File: config.mk
export PLATFORM = asap7
export DESIGN_NAME = gcd_job_master
export DESIGN_NICKNAME = d
export VERILOG_FILES = /design/src/rtl/gcd_pkg.sv /design/src/rtl/gcd_job_fifo.sv /design/src/rtl/gcd_job_master.sv
export SDC_FILE = /design/constraint.sdc
export NUM_CORES = 1
export LEC_CHECK = 0
export BUFFER_PORTS_ARGS = -buffer_cell BUFx2_ASAP7_75t_R
export CORE_ASPECT_RATIO = 0.7
export CORE_MARGIN = 1
export CORE_UTILIZATION = 50
export CORNER = WC
export DETAILED_ROUTE_END_ITERATION = 7
export GPL_TIMING_DRIVEN = 0
export MAX_ROUTING_LAYER = M5
export PLACE_DENSITY = 0.7
export SKIP_LAST_GASP = 1
export SLEW_MARGIN = 30
export SYNTH_ARGS = -nofsm -noshare
export SYNTH_HDL_FRONTEND = slang
export SYNTH_SLANG_ARGS = --single-unit
File: constraint.sdc
# times in ps, capacitances in fF
create_clock -name clk -period 3260 [get_ports clk]
set_input_delay 0 -clock clk [delete_from_list [all_inputs] [get_ports clk]]
set_output_delay 0 -clock clk [all_outputs]
set_load 1 [all_outputs]
File: src/rtl/gcd_pkg.sv
// Shared defaults and FSM encoding for the gcd job master and its job FIFO.
package gcd_pkg;

    localparam int DATA_W_DEF      = 16;
    localparam int TAG_W_DEF       = 4;
    localparam int FIFO_DEPTH_DEF  = 4;
    localparam int TIMEOUT_CYC_DEF = 4096;

    typedef enum logic [1:0] {
        ST_IDLE  = 2'd0,
        ST_ISSUE = 2'd1,
        ST_WAIT  = 2'd2,
        ST_RESP  = 2'd3
    } gcd_state_t;

endpackage

File: src/rtl/gcd_job_fifo.sv
// Synchronous FIFO of packed {tag, a, b, c} jobs; the head entry is presented on rdata while not empty.
module gcd_job_fifo
    import gcd_pkg::*;
#(
    parameter int WIDTH = TAG_W_DEF + 3 * DATA_W_DEF,
    parameter int DEPTH = FIFO_DEPTH_DEF
) (
    input  logic             clk,
    input  logic             reset,
    input  logic             push,
    input  logic             pop,
    input  logic [WIDTH-1:0] wdata,
    output logic [WIDTH-1:0] rdata,
    output logic             full,
    output logic             empty
);

    localparam int PTR_W = (DEPTH > 1) ? $clog2(DEPTH) : 1;
    localparam int CNT_W = PTR_W + 1;

    logic [WIDTH-1:0] mem [DEPTH];
    logic [PTR_W-1:0] wr_ptr;
    logic [PTR_W-1:0] rd_ptr;
    logic [CNT_W-1:0] count;
    logic             do_push;
    logic             do_pop;

    assign full    = (count == CNT_W'(DEPTH));
    assign empty   = (count == '0);
    assign do_push = push && !full;
    assign do_pop  = pop && !empty;
    assign rdata   = mem[rd_ptr];

    // DEPTH is a power of two, so the pointers wrap by natural overflow.
    always_ff @(posedge clk or posedge reset) begin
        if (reset) begin
            for (int i = 0; i < DEPTH; i++) begin
                mem[i] <= '0;
            end
            wr_ptr <= '0;
            rd_ptr <= '0;
            count  <= '0;
        end else begin
            if (do_push) begin
                mem[wr_ptr] <= wdata;
                wr_ptr      <= wr_ptr + 1'b1;
            end
            if (do_pop) begin
                rd_ptr <= rd_ptr + 1'b1;
            end
            case ({do_push, do_pop})
                2'b10:   count <= count + 1'b1;
                2'b01:   count <= count - 1'b1;
                default: count <= count;
            endcase
        end
    end

endmodule

File: src/rtl/gcd_job_master.sv
// Initiator for a gcd engine: queues operand jobs, issues one at a time with a start pulse,
// and returns result, tag and timeout flag on a valid/ready port.
//   state | meaning
//   IDLE  | no job in flight, waiting for the FIFO to hold a job
//   ISSUE | gcd_start high for this single cycle, timeout counter loaded
//   WAIT  | operands held, waiting for gcd_valid or timeout
//   RESP  | result held on res_* until res_ready
module gcd_job_master
    import gcd_pkg::*;
#(
    parameter int DATA_W      = DATA_W_DEF,
    parameter int TAG_W       = TAG_W_DEF,
    parameter int FIFO_DEPTH  = FIFO_DEPTH_DEF,
    parameter int TIMEOUT_CYC = TIMEOUT_CYC_DEF
) (
    input  logic              clk,
    input  logic              reset,
    input  logic              job_valid,
    output logic              job_ready,
    input  logic [DATA_W-1:0] job_a,
    input  logic [DATA_W-1:0] job_b,
    input  logic [DATA_W-1:0] job_c,
    input  logic [TAG_W-1:0]  job_tag,
    output logic              gcd_start,
    output logic [DATA_W-1:0] gcd_a,
    output logic [DATA_W-1:0] gcd_b,
    output logic [DATA_W-1:0] gcd_c,
    input  logic [DATA_W-1:0] gcd_d,
    input  logic              gcd_valid,
    output logic              res_valid,
    input  logic              res_ready,
    output logic [DATA_W-1:0] res_d,
    output logic [TAG_W-1:0]  res_tag,
    output logic              res_timeout,
    output logic              busy,
    output logic              stray_valid
);

    localparam int ENTRY_W = TAG_W + 3 * DATA_W;
    localparam int TMO_W   = $clog2(TIMEOUT_CYC);
    localparam logic [TMO_W-1:0] TMO_LOAD = TMO_W'(TIMEOUT_CYC - 1);

    gcd_state_t         state;
    logic [TMO_W-1:0]   tmo_cnt;
    logic [TAG_W-1:0]   job_tag_q;
    logic               fifo_push;
    logic               fifo_pop;
    logic               fifo_full;
    logic               fifo_empty;
    logic [ENTRY_W-1:0] fifo_wdata;
    logic [ENTRY_W-1:0] fifo_rdata;
    logic [DATA_W-1:0]  head_a;
    logic [DATA_W-1:0]  head_b;
    logic [DATA_W-1:0]  head_c;
    logic [TAG_W-1:0]   head_tag;

    assign fifo_wdata = {job_tag, job_a, job_b, job_c};
    assign {head_tag, head_a, head_b, head_c} = fifo_rdata;
    assign job_ready  = !fifo_full;
    assign fifo_push  = job_valid && !fifo_full;
    assign busy       = (state != ST_IDLE) || !fifo_empty;

    // A job leaves the FIFO from IDLE, or on the result handshake for zero-bubble turnaround.
    always_comb begin
        fifo_pop = 1'b0;
        if (!fifo_empty) begin
            if (state == ST_IDLE) begin
                fifo_pop = 1'b1;
            end else if (state == ST_RESP && res_ready) begin
                fifo_pop = 1'b1;
            end
        end
    end

    gcd_job_fifo #(
        .WIDTH (ENTRY_W),
        .DEPTH (FIFO_DEPTH)
    ) u_fifo (
        .clk   (clk),
        .reset (reset),
        .push  (fifo_push),
        .pop   (fifo_pop),
        .wdata (fifo_wdata),
        .rdata (fifo_rdata),
        .full  (fifo_full),
        .empty (fifo_empty)
    );

    always_ff @(posedge clk or posedge reset) begin
        if (reset) begin
            state       <= ST_IDLE;
            gcd_start   <= 1'b0;
            gcd_a       <= '0;
            gcd_b       <= '0;
            gcd_c       <= '0;
            job_tag_q   <= '0;
            tmo_cnt     <= '0;
            res_valid   <= 1'b0;
            res_d       <= '0;
            res_tag     <= '0;
            res_timeout <= 1'b0;
            stray_valid <= 1'b0;
        end else begin
            gcd_start <= 1'b0;
            if (gcd_valid && (state == ST_IDLE || state == ST_RESP)) begin
                stray_valid <= 1'b1;
            end
            if (fifo_pop) begin
                gcd_a     <= head_a;
                gcd_b     <= head_b;
                gcd_c     <= head_c;
                job_tag_q <= head_tag;
            end
            case (state)
                ST_IDLE: begin
                    if (!fifo_empty) begin
                        gcd_start <= 1'b1;
                        state     <= ST_ISSUE;
                    end
                end
                ST_ISSUE, ST_WAIT: begin
                    // Engine completion takes priority over a timeout in the same cycle.
                    if (gcd_valid) begin
                        res_d       <= gcd_d;
                        res_tag     <= job_tag_q;
                        res_timeout <= 1'b0;
                        res_valid   <= 1'b1;
                        state       <= ST_RESP;
                    end else if (state == ST_WAIT && tmo_cnt == '0) begin
                        res_d       <= '0;
                        res_tag     <= job_tag_q;
                        res_timeout <= 1'b1;
                        res_valid   <= 1'b1;
                        state       <= ST_RESP;
                    end else begin
                        state <= ST_WAIT;
                    end
                    tmo_cnt <= (state == ST_ISSUE) ? TMO_LOAD : tmo_cnt - 1'b1;
                end
                ST_RESP: begin
                    if (res_ready) begin
                        res_valid <= 1'b0;
                        if (!fifo_empty) begin
                            gcd_start <= 1'b1;
                            state     <= ST_ISSUE;
                        end else begin
                            state <= ST_IDLE;
                        end
                    end
                end
                default: state <= ST_IDLE;
            endcase
        end
    end

endmodule
File: asap7_excerpts/config.mk
# Excerpt of asap7/config.mk
# The design's config.mk overrides what is set with ?=.
export DONT_USE_CELLS          = *x1p*_ASAP7* *xp*_ASAP7*
export DONT_USE_CELLS          += SDF* ICG*
export PLACE_DENSITY ?= 0.60
export MIN_ROUTING_LAYER       ?= M2
export MIN_CLK_ROUTING_LAYER   ?= M4
export MAX_ROUTING_LAYER       ?= M7
File: asap7_excerpts/tech.lef
# Excerpt of asap7/lef/asap7_tech_1x_201209.lef
LAYER M1
  TYPE ROUTING ;
  DIRECTION VERTICAL ;
  PITCH 0.036 ;
  WIDTH 0.018 ;
END M1
LAYER M2
  TYPE ROUTING ;
  DIRECTION HORIZONTAL ;
  WIDTH 0.018 ;
  PITCH 0.045 0.036 ;
END M2
LAYER M3
  TYPE ROUTING ;
  DIRECTION VERTICAL ;
  PITCH 0.036 ;
  WIDTH 0.018 ;
END M3
LAYER M4
  TYPE ROUTING ;
  DIRECTION HORIZONTAL ;
  PITCH 0.048 ;
  WIDTH 0.024 ;
END M4
LAYER M5
  TYPE ROUTING ;
  DIRECTION VERTICAL ;
  PITCH 0.048 ;
  WIDTH 0.024 ;
END M5
LAYER M6
  TYPE ROUTING ;
  DIRECTION HORIZONTAL ;
  PITCH 0.064 ;
  WIDTH 0.032 ;
END M6
LAYER M7
  TYPE ROUTING ;
  DIRECTION VERTICAL ;
  PITCH 0.064 ;
  WIDTH 0.032 ;
  TYPE ROUTING ;
  DIRECTION VERTICAL ;
END M7
# Excerpt of asap7/lef/asap7sc7p5t_28_R_1x_220121a.lef
SITE asap7sc7p5t
  CLASS CORE ;
  SIZE 0.054 BY 0.270 ;
END asap7sc7p5t
File: asap7_excerpts/setRC.tcl
# Excerpt of asap7/setRC.tcl
# kohm/um and fF/um, for estimates until the routed wires are extracted.
set_layer_rc -layer M2 -resistance 4.62311E-02 -capacitance 1.84542E-01
set_layer_rc -layer M3 -resistance 3.63251E-02 -capacitance 1.53955E-01
set_layer_rc -layer M4 -resistance 2.03083E-02 -capacitance 1.89434E-01
set_layer_rc -layer M5 -resistance 1.93005E-02 -capacitance 1.71593E-01
set_layer_rc -layer M6 -resistance 1.18619E-02 -capacitance 1.76146E-01
set_layer_rc -layer M7 -resistance 1.25311E-02 -capacitance 1.47030E-01
set_wire_rc -signal -resistance 3.23151E-02 -capacitance 1.73323E-01
set_wire_rc -clock -resistance 5.13971E-02 -capacitance 1.44549E-01
File: asap7_excerpts/cells.lib
/* Excerpt of the cell library that the flow read, with its values unchanged. It holds, for a
   selection of cell families, the type with the most total area after synthesis. Some cells of the
   worst setup path after layout are included. Some of that path's arcs have their delay table, in
   full. Further tables are examples, with their first few index points only. Units and nominal
   conditions, the same in each file, are given once. Other cells, attributes and tables are
   omitted. */
/* asap7/lib/NLDM/asap7sc7p5t_AO_RVT_SS_nldm_211120.lib.gz */
library (asap7sc7p5t_AO_RVT_SS_nldm_211120) {
  delay_model : table_lookup;
  capacitive_load_unit (1,ff);
  leakage_power_unit : "1pW";
  time_unit : "1ps";
  voltage_unit : "1V";
  input_threshold_pct_fall : 50;
  input_threshold_pct_rise : 50;
  nom_temperature : 100;
  nom_voltage : 0.63;
  output_threshold_pct_fall : 50;
  output_threshold_pct_rise : 50;
  slew_lower_threshold_pct_fall : 10;
  slew_lower_threshold_pct_rise : 10;
  slew_upper_threshold_pct_fall : 90;
  slew_upper_threshold_pct_rise : 90;
  operating_conditions (PVT_0P63V_100C) {
    process : 1;
    temperature : 100;
    voltage : 0.63;
  }
  cell (AO21x1_ASAP7_75t_R) {
    area : 0.08748;
    leakage_power () {
      value : 1595.57;
    }
    pin (Y) {
      direction : output;
      function : "(A1 * A2) + (B)";
    }
    pin (A1) {
      direction : input;
      capacitance : 0.514506;
    }
    pin (A2) {
      direction : input;
      capacitance : 0.528252;
    }
    pin (B) {
      direction : input;
      capacitance : 0.529141;
    }
  }
}
/* asap7/lib/NLDM/asap7sc7p5t_OA_RVT_SS_nldm_211120.lib.gz */
library (asap7sc7p5t_OA_RVT_SS_nldm_211120) {
  lu_table_template (delay_template_7x7_x1) {
    variable_1 : input_net_transition;
    variable_2 : total_output_net_capacitance;
  }
  power_lut_template (power_template_7x7_x1) {
    variable_1 : input_transition_time;
    variable_2 : total_output_net_capacitance;
  }
  cell (OA211x2_ASAP7_75t_R) {
    area : 0.11664;
    pin (Y) {
      direction : output;
      function : "(A1 * B * C) + (A2 * B * C)";
      timing () {
        related_pin : "A2";
        timing_sense : positive_unate;
        timing_type : combinational;
        cell_rise (delay_template_7x7_x1) {
          index_1 ("5, 10, 20, 40, 80, 160, 320");
          index_2 ("1.44, 2.88, 5.76, 11.52, 23.04, 46.08, 92.16");
          values ( \
            "37.2844, 43.7591, 54.6589, 74.1348, 111.435, 185.298, 332.682", \
            "38.6386, 45.1171, 56.013, 75.4973, 112.799, 186.667, 334.032", \
            "41.541, 48.0157, 58.9054, 78.4, 115.705, 189.584, 336.954", \
            "47.8231, 54.2805, 65.1626, 84.6515, 121.968, 195.848, 343.224", \
            "58.3375, 64.9339, 75.8598, 95.3524, 132.721, 206.547, 353.871", \
            "72.3161, 79.0523, 90.2397, 109.89, 147.56, 221.516, 368.843", \
            "91.0032, 98.3797, 109.835, 129.669, 167.146, 241.379, 388.786" \
          );
        }
      }
    }
    pin (A1) {
      direction : input;
      capacitance : 0.452518;
    }
    pin (A2) {
      direction : input;
      capacitance : 0.481403;
    }
    pin (B) {
      direction : input;
      capacitance : 0.364942;
    }
    pin (C) {
      direction : input;
      capacitance : 0.375156;
    }
  }
  cell (OA21x2_ASAP7_75t_R) {
    area : 0.10206;
    leakage_power () {
      value : 2495.68;
    }
    pin (Y) {
      direction : output;
      function : "(A1 * B) + (A2 * B)";
      internal_power () {
        related_pin : "B";
        when : "(!A1 * A2)";
        rise_power (power_template_7x7_x1) {
          index_1 ("5, 10");
          index_2 ("1.44, 2.88, 5.76");
          values ( \
            "0.137654, 0.143701, 0.149335", \
            "0.135728, 0.141562, 0.147293" \
          );
        }
      }
    }
    pin (A1) {
      direction : input;
      capacitance : 0.513005;
    }
    pin (A2) {
      direction : input;
      capacitance : 0.542924;
    }
    pin (B) {
      direction : input;
      capacitance : 0.531608;
    }
  }
}
/* asap7/lib/NLDM/asap7sc7p5t_SEQ_RVT_SS_nldm_220123.lib */
library (asap7sc7p5t_SEQ_RVT_SS_nldm_220123) {
  lu_table_template (delay_template_7x7) {
    variable_1 : input_net_transition;
    variable_2 : total_output_net_capacitance;
  }
  power_lut_template (passive_power_template_7x1) {
    variable_1 : input_transition_time;
  }
  cell (DFFASRHQNx1_ASAP7_75t_R) {
    area : 0.37908;
    leakage_power () {
      value : 4004.39;
    }
    pin (QN) {
      direction : output;
      function : "IQN";
      timing () {
        related_pin : "CLK";
        timing_sense : non_unate;
        timing_type : rising_edge;
        cell_fall (delay_template_7x7) {
          index_1 ("5, 10, 20, 40, 80, 160, 320");
          index_2 ("0.72, 1.44, 2.88, 5.76, 11.52, 23.04, 46.08");
          values ( \
            "80.3453, 89.6984, 103.894, 124.444, 157.11, 215.258, 327.35", \
            "82.1774, 91.5516, 105.75, 126.286, 158.988, 217.08, 329.112", \
            "85.879, 95.2297, 109.433, 129.978, 162.66, 220.817, 332.963", \
            "92.7843, 102.134, 116.347, 136.878, 169.595, 227.733, 339.94", \
            "103.8, 113.186, 127.4, 147.952, 180.674, 238.76, 350.848", \
            "119.48, 128.851, 143.06, 163.615, 196.357, 254.443, 366.515", \
            "141.763, 151.05, 165.217, 185.76, 218.484, 276.574, 388.898" \
          );
        }
      }
    }
    pin (CLK) {
      direction : input;
      capacitance : 0.433982;
      internal_power () {
        when : "(!D * !RESETN * !SETN * !QN)";
        rise_power (passive_power_template_7x1) {
          index_1 ("5, 10, 20");
          values ( \
            "0.212268, 0.210696, 0.208206" \
          );
        }
      }
    }
    pin (D) {
      direction : input;
      capacitance : 0.527811;
    }
    pin (RESETN) {
      direction : input;
      capacitance : 0.704025;
    }
    pin (SETN) {
      direction : input;
      capacitance : 1.02641;
    }
    ff (IQN,IQNN) {
      clear : "!SETN";
      clocked_on : "CLK";
      next_state : "!D";
      preset : "!RESETN";
    }
  }
}
* The excerpt's cells in the synthesized netlist
Cells by type:
- DFFASRHQNx1 | count 305, total area 115.619 um^2
- OA21x2 | count 314, total area 32.047 um^2
- AO21x1 | count 217, total area 18.983 um^2
- OA211x2 | count 17, total area 1.983 um^2
- other types (28) | count 773, total area 58.466 um^2
- total | count 1626, total area 227.098 um^2

* Cell delays on the worst setup path of the routed design
Extracted parasitics: loads include the wires, and delays are computed at the effective capacitance, not at the whole load.
Start of the path: kind flip-flop to flip-flop, clock arrival at the launching flip-flop 124.4 ps
Arcs:
- DFFASRHQNx1 | timing arc CLK to QN, edge in and out rise to fall, input wire delay 0.0 ps, input transition 24.1 ps, fanout 7, load 5.10 fF, arc delay 126.1 ps, output arrival 250.5 ps
- NAND2x1 | timing arc B to Y, edge in and out fall to rise, input wire delay 0.4 ps, input transition 84.8 ps, fanout 5, load 3.05 fF, arc delay 54.8 ps, output arrival 305.8 ps
- OA211x2 | timing arc A2 to Y, edge in and out rise to rise, input wire delay 0.4 ps, input transition 64.9 ps, fanout 1, load 0.77 fF, arc delay 51.3 ps, output arrival 357.5 ps
- BUFx3 | timing arc A to Y, edge in and out rise to rise, input wire delay 0.1 ps, input transition 20.1 ps, fanout 8, load 8.47 fF, arc delay 42.2 ps, output arrival 399.8 ps
- BUFx3 | timing arc A to Y, edge in and out rise to rise, input wire delay 3.2 ps, input transition 49.8 ps, fanout 10, load 9.51 fF, arc delay 54.0 ps, output arrival 457.0 ps
- BUFx2 | timing arc A to Y, edge in and out rise to rise, input wire delay 0.5 ps, input transition 54.2 ps, fanout 10, load 8.47 fF, arc delay 63.0 ps, output arrival 520.5 ps
- AO21x1 | timing arc A2 to Y, edge in and out rise to rise, input wire delay 1.7 ps, input transition 69.7 ps, fanout 1, load 0.79 fF, arc delay 40.8 ps, output arrival 563.1 ps
- OA21x2 | timing arc B to Y, edge in and out rise to rise, input wire delay 0.1 ps, input transition 19.6 ps, fanout 1, load 0.55 fF, arc delay 31.6 ps, output arrival 594.7 ps
- BUFx2 | timing arc A to Y, edge in and out rise to rise, input wire delay 0.0 ps, input transition 14.9 ps, fanout 1, load 0.65 fF, arc delay 25.1 ps, output arrival 619.9 ps
End of the path: arrival 620.0 ps, data required time 3350.3 ps, slack 2730.3 ps

==> flow_summary.toml <==
[clock_tree]
cts_resized = 0
cts_setup_buffers = 0
h-tree-depth = 1
cts_tree = "built"
path_clk_slew_ps = 24
cts_buffers = 18
clock-sinks = 305
cts_buffer_depth = 3
clk_latency_ps = 128
ctsHoldBuffers = 331
clockRootBuffer = "BUFx8"

[job]
drv_cap = 0

[finish]
final_cell_mix = "BUFx2 (599), OA21x2 (314), INVx1 (305), DFFASRHQNx1 (305), TIEHIx1 (305)"
drive_gt1_share_pct = 42.4
antennaDiodeCount = 0
final_common_cell = "BUFx2"
utilization_pct = 65.2
area_delta_synth_final_pct = 28.2
final_nets = 2513
num-fill-cells = 2340

[drt]
ant_nets = 0
drc = 0
num_vias = 18552
drt_iter0_drc = 477
viasPerCell = 7.10
drt_wl_total_microns = 5900
wl_per_cell_microns = 2.26
drtPass1Iterations = 4

[power_and_ir_drop]
finalPower_uw = 527
power.density_nw_per_um2 = 1810
power_leakage_uw = 2.72
ir_drop_mv = 0.681

[floorplan]
die_w_microns = 27.5
dieArea_sq_um = 545
core_area_sq_um = 446
rows = 65
io_pins = 147
die_h_microns = 19.8
initial_core_util_pct = 50.9

[grt]
overflow = 0
grt_use_total_pct = 17.0
grt_start_max_net_pins = 29
grt_pass1_wl_microns = 9100
grt_pass1_vias = 17079

[synth]
yosys_warnings = 1
synth_seq_cells = 305
ys_seq_area_share_pct = 50.9
avgSynthCellArea_sq_um = 0.140
ys_types = 32
syn_area_sq_um = 227
syn_inst = 1626

[timing]
clock_skew_ps = 14.1
fin_crit_sh_pct = 16.2
worstMarginPinSlew_ps = 124
worst_slack_ps = 2730
max_freq_mhz = 1890
relSlewSlack_pct = 61.2
rsz0062_at_grt = "no"
period_needed_ps = 530
setup_tns_ps = 0
finalSetupViolCount = 0
maxSlewViolCount = 0
hold_viol = 0

[worst_setup_path]
end_kind = "register"
r2r_setup_slack_ps = 2730
cp.required_ps = 3350
worstPathArrival_ps = 620
max_stage_delay_ps = 126
cp-start-kind = "register"
cp_slowest_cell = "DFFASRHQNx1"
path_cells = "NAND2x1 -> OA211x2 -> BUFx3 -> BUFx3 -> BUFx2 -> AO21x1 -> OA21x2 -> BUFx2"
worstPathMaxFanout = 10
critical_path_class = "reg -> reg"

[placement]
dp_hpwl_microns = 3920
port_buffers = 145
routabilityCongestion = 0.643
preCtsSetupSlack_ps = 2754

[outcome]
status = "finished clean"

[min_path]
hp-class = "in -> reg"
## cells in the mapped netlist
cell type	n	area, sq um
OA211x2	17	1.98
AO32x1	16	1.87
BUFx3	22	1.92
OR2x2	3	0.262
OR5x1	2	0.233
AND2x2	26	2.27
DFFASRHQNx1	305	116
AOI211x1	1	0.175
NAND2x1	119	10.4
INVx1	306	13.4
AOI21x1	3	0.350
BUFx6f	2	0.292
BUFx12f	1	0.262
OA21x2	314	32.0
AND4x1	50	5.10
INVx2	2	0.117
NOR2x1	2	0.175
TIEHIx1	1	0.0437
AOI22x1	4	0.583
AND5x1	3	0.350
AOI221x1	1	0.204
XNOR2x2	7	1.12
NAND3x2	1	0.292
AND3x1	9	0.787
OA31x2	1	0.219
AO21x1	217	19.0
AO221x1	49	7.14
OR4x1	8	0.816
OR3x1	9	0.787
XOR2x2	1	0.160
OAI21x1	2	0.233
BUFx2	122	8.89
## worst max-delay path: cells and delay by family, from the launching register on
family                 cells  cell delay (ps)
DFF                        1              126
buffers and inverters      4              184
and+or+nand+nor            1               55
AOI/OAI and AO/OA          3              124
## registers in the layout, indices dropped and copies added (netlist names), 2 cells and up
| register | count |
|---|---|
| res_d | 16 |
| gcd_c | 16 |
| u_fifo.wr_ptr | 2 |
| job_tag_q | 4 |
| u_fifo.rd_ptr | 2 |
| gcd_a | 16 |
| state | 2 |
| tmo_cnt | 12 |
| res_tag | 4 |
| u_fifo.mem | 208 |
| u_fifo.count | 3 |
| gcd_b | 16 |
## area by class of cell
class	count	area (sq um)	area share, %
clock buffers	26	6.84	2.35
plain buffers	147	11.4	3.91
well taps	163	4.75	1.63
inverters	308	13.5	4.65
clock inverters	4	0.321	0.110
tie cells	305	13.3	4.58
multi-input cells	865	86.6	29.7
repair buffers	490	38.7	13.3
flip-flops and latches	305	116	39.7
## power breakdown
part | internal (uW) | switching [uW]
combinational | 151 | 135
sequential | 154 | 19.6
clock | 34.6 | 30.4
## worst paths after layout
check | startpoint | end | cells after the start
hold reg to reg | job_tag_q[0] | res_tag[0] | 1
setup reg to reg | u_fifo.count[1] | u_fifo.mem[121] | 8
min in group asynchronous | reset | res_d[5] | 7
hold / removal | gcd_valid | stray_valid | 5
max in group asynchronous | reset | u_fifo.mem[4] | 12
setup / recovery | u_fifo.count[1] | u_fifo.mem[121] | 8
## routing by layer
metal / vias to the layer above / global-route usage (%) / routed length [microns]
M7: - / - / 0
M6: 0 / - / 0
M5: 0 / 1.85 / 148
M4: 165 / 2.88 / 815
M3: 1542 / 27.0 / 2860
M2: 10163 / 31.8 / 2070
M1: 6682 / - / -
## per-stage QoR
stage	instances	hold WS (ps)	cell area, sq um
after floorplan	1930	14.8	240
after global placement	2238	47.6	256
after detailed placement	2252	18.6	260
after CTS	2613	0.301	291
after global routing	2613	4.25	291
final	2613	5.20	291
## cells by family (layout without fill, tap and decap cells)
kind of cell | Yosys count | after routing | share of synthesized area [%]
buffers and inverters | 455 | 975 | 11.0
other | 1 | 305 | 0.0193
XOR/XNOR | 8 | 8 | 0.565
AO/OA/AOI/OAI | 625 | 625 | 28.1
AND/OR/NAND/NOR | 232 | 232 | 9.46
flip-flops | 305 | 305 | 50.9
Note: power is estimated with default switching activity, not from simulation.
